<file path="config.mk">
export PLATFORM = ihp-sg13g2
export DESIGN_NAME = fw_cfg_shift_ctrl
export DESIGN_NICKNAME = d
export VERILOG_FILES = /design/src/rtl/fw_cfg_shift_ctrl.sv
export SDC_FILE = /design/constraint.sdc
export NUM_CORES = 1
export LEC_CHECK = 0
export BUFFER_PORTS_ARGS = -buffer_cell sg13g2_buf_2
export CAP_MARGIN = 20
export CORE_MARGIN = 22
export CORE_UTILIZATION = 31
export DETAILED_ROUTE_END_ITERATION = 8
export MAX_ROUTING_LAYER = Metal4
export SLEW_MARGIN = 20
export SYNTH_ARGS = -nofsm -noshare
export SYNTH_HDL_FRONTEND = slang
export SYNTH_SLANG_ARGS = --single-unit
</file>
<file path="constraint.sdc">
create_clock -name fw_clk -period 8.1 [get_ports fw_clk]
set_clock_uncertainty 0.1 [all_clocks]
set_input_delay 0 -clock fw_clk [delete_from_list [all_inputs] [get_ports fw_clk]]
set_output_delay 0 -clock fw_clk [all_outputs]
set_load 0.1 [all_outputs]
</file>
<file path="src/rtl/fw_cfg_shift_ctrl.sv">
// fw_cfg_shift_ctrl: serial configuration-chain driver.
// Fetches 32-bit words over a valid/ready handshake and shifts them out MSB first
// on fw_config_in / fw_config_clk. It captures fw_config_out on each rising
// fw_config_clk and finishes with a low fw_config_load pulse and a done strobe.
module fw_cfg_shift_ctrl #(
  parameter int CLK_HALF_W = 8
) (
  input  logic                  fw_clk,
  input  logic                  fw_rst,
  input  logic                  start,
  input  logic                  abort,
  input  logic [15:0]           bit_count,
  input  logic [CLK_HALF_W-1:0] clk_half,
  input  logic [31:0]           wr_data,
  input  logic                  wr_valid,
  output logic                  wr_ready,
  output logic [31:0]           rd_data,
  output logic                  rd_valid,
  output logic                  fw_config_clk,
  output logic                  fw_config_in,
  output logic                  fw_config_load,
  input  logic                  fw_config_out,
  output logic                  busy,
  output logic                  done,
  output logic                  err_len
);

  // The timer needs one extra bit so that it can hold the LOAD length of 2*clk_half.
  localparam int TW = CLK_HALF_W + 1;

  typedef enum logic [2:0] {
    IDLE,
    FETCH,
    SHIFT_LO,
    SHIFT_HI,
    LOAD,
    DONE
  } state_t;

  state_t                state;
  logic [CLK_HALF_W-1:0] half_q;      // clk_half latched at start, never 0
  logic [TW-1:0]         timer;       // cycles left in the current phase, minus one
  logic [15:0]           bits_left;   // config bits still to shift
  logic [4:0]            bit_idx;     // bit position within the current word
  logic [31:0]           shift_reg;   // outgoing word, MSB is the current bit
  logic [31:0]           cap_reg;     // incoming bits, newest in the LSB
  logic [5:0]            cap_cnt;     // bits in cap_reg since the last emitted word
  logic                  pend_valid;  // a captured word goes out on the next edge
  logic                  pend_full;   // the pending word is a full 32-bit word
  logic [31:0]           pend_data;

  logic [CLK_HALF_W-1:0] half_eff;
  logic [TW-1:0]         half_m1;
  logic [TW-1:0]         load_m1;
  logic [31:0]           cap_next;
  logic [5:0]            cnt_next;
  logic                  cap_last;
  logic [31:0]           cap_aligned;

  // Phase lengths, next capture word, and the left-aligned form of a partial final word.
  assign half_eff    = (clk_half == '0) ? CLK_HALF_W'(1) : clk_half;
  assign half_m1     = {1'b0, half_q} - TW'(1);
  assign load_m1     = {half_q, 1'b0} - TW'(1);
  assign cap_next    = {cap_reg[30:0], fw_config_out};
  assign cnt_next    = cap_cnt + 6'd1;
  assign cap_last    = (cnt_next == 6'd32) || (bits_left == 16'd1);
  assign cap_aligned = cap_next << (6'd32 - cnt_next);

  // Handshake and status flags decode directly from the state register.
  assign wr_ready = (state == FETCH);
  assign busy     = (state != IDLE);

  // Main sequencer: state, chain drive, capture path and strobes.
  always_ff @(posedge fw_clk or posedge fw_rst) begin
    if (fw_rst) begin
      state          <= IDLE;
      half_q         <= CLK_HALF_W'(1);
      timer          <= '0;
      bits_left      <= '0;
      bit_idx        <= '0;
      shift_reg      <= '0;
      cap_reg        <= '0;
      cap_cnt        <= '0;
      pend_valid     <= 1'b0;
      pend_full      <= 1'b0;
      pend_data      <= '0;
      rd_data        <= '0;
      rd_valid       <= 1'b0;
      fw_config_clk  <= 1'b0;
      fw_config_in   <= 1'b0;
      fw_config_load <= 1'b1;
      done           <= 1'b0;
      err_len        <= 1'b0;
    end else begin
      // NOTE: non-blocking defaults first; any later assignment in this block
      // overrides them, so the strobes last exactly one cycle.
      rd_valid   <= 1'b0;
      done       <= 1'b0;
      pend_valid <= 1'b0;

      // A partial word that is still pending is dropped when the sequence is aborted.
      if (pend_valid && (pend_full || !(abort && state != IDLE))) begin
        rd_data  <= pend_data;
        rd_valid <= 1'b1;
      end

      if (abort && state != IDLE) begin
        state          <= IDLE;
        fw_config_clk  <= 1'b0;
        fw_config_in   <= 1'b0;
        fw_config_load <= 1'b1;
      end else begin
        case (state)
          IDLE: begin
            if (start && !abort) begin
              if (bit_count == 16'd0) begin
                err_len <= 1'b1;
              end else begin
                err_len   <= 1'b0;
                bits_left <= bit_count;
                half_q    <= half_eff;
                cap_cnt   <= '0;
                cap_reg   <= '0;
                state     <= FETCH;
              end
            end
          end

          FETCH: begin
            fw_config_clk <= 1'b0;
            if (wr_valid) begin
              shift_reg    <= wr_data;
              fw_config_in <= wr_data[31];
              bit_idx      <= '0;
              timer        <= half_m1;
              state        <= SHIFT_LO;
            end
          end

          SHIFT_LO: begin
            if (timer == '0) begin
              // fw_config_out is sampled on the same edge that raises fw_config_clk.
              fw_config_clk <= 1'b1;
              timer         <= half_m1;
              state         <= SHIFT_HI;
              cap_reg       <= cap_next;
              if (cap_last) begin
                cap_cnt    <= '0;
                pend_valid <= 1'b1;
                pend_full  <= (cnt_next == 6'd32);
                pend_data  <= cap_aligned;
              end else begin
                cap_cnt <= cnt_next;
              end
            end else begin
              timer <= timer - TW'(1);
            end
          end

          SHIFT_HI: begin
            if (timer == '0) begin
              fw_config_clk <= 1'b0;
              bits_left     <= bits_left - 16'd1;
              if (bits_left == 16'd1) begin
                fw_config_in   <= 1'b0;
                fw_config_load <= 1'b0;
                timer          <= load_m1;
                state          <= LOAD;
              end else if (bit_idx == 5'd31) begin
                state <= FETCH;
              end else begin
                shift_reg    <= {shift_reg[30:0], 1'b0};
                fw_config_in <= shift_reg[30];
                bit_idx      <= bit_idx + 5'd1;
                timer        <= half_m1;
                state        <= SHIFT_LO;
              end
            end else begin
              timer <= timer - TW'(1);
            end
          end

          LOAD: begin
            if (timer == '0) begin
              fw_config_load <= 1'b1;
              done           <= 1'b1;
              state          <= DONE;
            end else begin
              timer <= timer - TW'(1);
            end
          end

          DONE: begin
            state <= IDLE;
          end

          default: begin
            state <= IDLE;
          end
        endcase
      end
    end
  end

endmodule
</file>
==> results by group <==
Clock tree
  – Library cell used as clock root buffer: buf_8
  – CTS tree: built
  – Total setup buffers inserted after CTS: 0
  – Quantity of gates resized following cts: 0
  – Clock Latency Late Sink: around 380 ps
  – Clock H-tree levels: 5
  – Clock transition time at the flip-flop clock pins of the worst setup and hold paths: 30 ps
  – Cts hold-fix bufs: 66
  – Num CTS Buffers: 49
  – CTS sink cnt: ~180
  – Maximum number of buffers from clock root to sink: 3

Synthesis
  – Number of distinct standard cells referenced by the synthesized netlist: 38
  – Post-synth design cell area: just under 20000 um2
  – Sequential area share after synthesis: 0.450
  – Synthesized instance count: approximately 1100
  – Yosys warning total: 1
  – Flop and latch count out of synthesis: around 180
  – Synthesized net count: around 1200
  – Synthesized area per cell: 17.5 um2
  – Most instantiated flip-flop cell in the synthesis netlist: dfrbpq_1

Timing
  – Sum of negative setup slack: 0 ps
  – Slew at the pin closest to its max-slew limit: between 400 and 500 ps
  – Remaining max-slew budget at the tightest pin: 0.814
  – Fin. Hold Viols: 0
  – Final Max Slew Viols: 0
  – Final worst setup slack: between 5000 and 6000 ps
  – Pins over their fanout limit: 1
  – Final period util: 0.295
  – Hold_ws: 66.4 ps
  – Count of final setup violators: 0
  – Time the final worst path needs with I/O delays and setup: between 2000 and 2500 ps
  – Highest achievable clock rate: between 400 and 500 MHz
  – Setup repair after global routing missed its margin: no

Floorplanning
  – Number of well-tap cells placed: 0
  – Starting density of the core: 0.314
  – # rows: 66
  – Placeable Area: about 63000 um2
  – Vertical die dimension: between 200 and 300 um
  – Ports placed on the boundary: 102
  – Area of the die: around 88000 um2
  – Horiz. Die Dim: about 300 um

Layout
  – Net count of the finished layout: 1420
  – Growth of design area from synthesis to finish: 17.0%
  – Final standard cell count with taps included and fillers excluded: about 1400
  – Share of post-route cells with drive strength above 1: 0.121
  – Registers with the most flip-flops: pend_data x32, rd_data x32
  – Most common cell after layout, fill and taps aside: dfrbpq_1
  – Top library cells by usage in the layout, fill and taps aside: dfrbpq_1 (181), mux2_1 (150), nand2_1 (142), o21ai_1 (142), buf_1 (123)
  – Number of antenna repair diodes: 0

Global route
  – Initial antenna violation count: 0
  – First-pass GRT wire length: roughly 63 mm
  – Via count of the first global-routing pass: roughly 9500
  – Maximum number of pins on one net before global-route repair: 17
  – Aggregate global routing overflow: 0
  – Overall fraction of global-route tracks in use: 0.0831

Power and ir drop
  – Total leakage power: 2630 nW
  – Maximum ir drop on the vdd rail: between 1500 and 2000 uV
  – Areal power density over the cells: around 140 nW/um2
  – Total Power: around 0.0032 W

Detailed routing
  – Total wirelength of the detailed-routed design: roughly 41 mm
  – Post-detailed-route via-to-cell ratio: around 6.7
  – Drt wl/cell: approximately 30 um
  – Remaining DRCs: 0
  – Violation count after the first detailed-routing iteration: 520
  – Number of optimization iterations in the first detailed-route pass: 6
  – Count of vias placed by the detailed router: around 9200
  – Antenna-violating nets left: 0

Worst hold path
  – HP Class: in2reg

Worst setup path
  – Crit path arrival time: ~2500 ps
  – Setup CP Type: in2reg
  – Required time at the worst-slack endpoint: 8240 ps
  – Setup crit end kind: flop
  – Startpoint type of the worst setup path: primary input
  – Maximum fanout encountered on the critical timing path: 8

Placed design
  – Pre-CTS setup slack: roughly 5700 ps
  – Post-detail-place hpwl: just over 30 mm
  – Routability congestion estimate: between 0.6 and 0.7
  – Port Buffers: slightly above 100
  – Placed Cells incl. Taps: ~1200

Outcome
  – Outcome: finished, violations left
  – Failing checks: fanout limit

Flow run
  – Count of max-cap constraint violations: 0
==> path summary, 6_finish.rpt <==
kind	start	slack (ps)	cells after the start	end
min reg2reg	pend_data[26]	180	2	pend_data[26]
max in group asynchronous	fw_rst	6500	8	cap_reg[19]
min in group asynchronous	fw_rst	300	3	rd_data[1]
max	bit_count[3]	5710	11	cap_cnt[0]
max reg2reg	state[2]	5770	11	cap_cnt[0]
min	wr_data[0]	70	4	shift_reg[0]
==> routing by layer <==
metal	track usage	wire (um)	share of wire	up-vias
Metal1	-	-	-	4653
Metal2	0.153	22000	0.54	4274
Metal3	0.0927	17400	0.43	225
Metal4	0.00132	1160	0.029	0
Metal5	-	0	0	-
==> worst max-delay path, stage by stage <==
cell	delay [ps]
dlygate4sd3_1	370
buf_2	90
nor4_1	310
nand4_1	390
nor2b_2	230
o21ai_1	410
buf_1	240
buf_1	190
buf_1	180
nand2_1	80
o21ai_1	40
==> cell families after synthesis <==
logic type / after synthesis / share of synthesized area
simple gates: 380 / 0.171
flops: 181 / 0.450
mux: 177 / 0.190
buf+inv: 136 / 0.0638
xor+xnor: 3 / 0.00221
compound gates: 247 / 0.123
==> where the power goes <==
| part | internal [W] | total (W) | switching (W) |
|---|---|---|---|
| clock network | 0.000591 | 0.000888 | 0.000295 |
| logic | 0.000359 | 0.000744 | 0.000385 |
| registers | 0.00146 | 0.00156 | 0.000102 |
| total | 0.00240 | 0.00319 | 0.000783 |
==> per-stage QoR <==
step	instance area, um2	utilization
6_report	23100	0.367
3_5_place_dp	20400	0.325
5_1_grt	23100	0.367
4_1_cts	23100	0.367
2_1_floorplan	19700	-
3_3_place_gp	20400	0.325
==> synthesized netlist by cell type, drive strengths merged, types with 13 or more instances <==
| library cell | number | share of area |
|---|---|---|
| a21o | 20 | 0.013 |
| a21oi | 45 | 0.021 |
| a22oi | 31 | 0.017 |
| and2 | 26 | 0.012 |
| buf | 107 | 0.056 |
| dfrbpq | 181 | 0.45 |
| inv | 29 | 0.0080 |
| mux2 | 150 | 0.14 |
| mux4 | 27 | 0.052 |
| nand2 | 143 | 0.053 |
| nand2b | 18 | 0.0086 |
| nand3 | 30 | 0.014 |
| nor2 | 44 | 0.016 |
| nor2b | 17 | 0.0080 |
| nor3 | 30 | 0.015 |
| nor4 | 18 | 0.012 |
| o21ai | 142 | 0.065 |
| or2 | 13 | 0.0060 |
==> final cells by class <==
cell class              instances  area, um2
clock buffers                  49       1500
clock inverters                11       59.9
fillers                      3936      39800
inverters                      29        158
multi-input cells             807       9600
flip-flops and latches        181       8870
repair buffers                290       2890
Power figures use the tool's default switching activity.
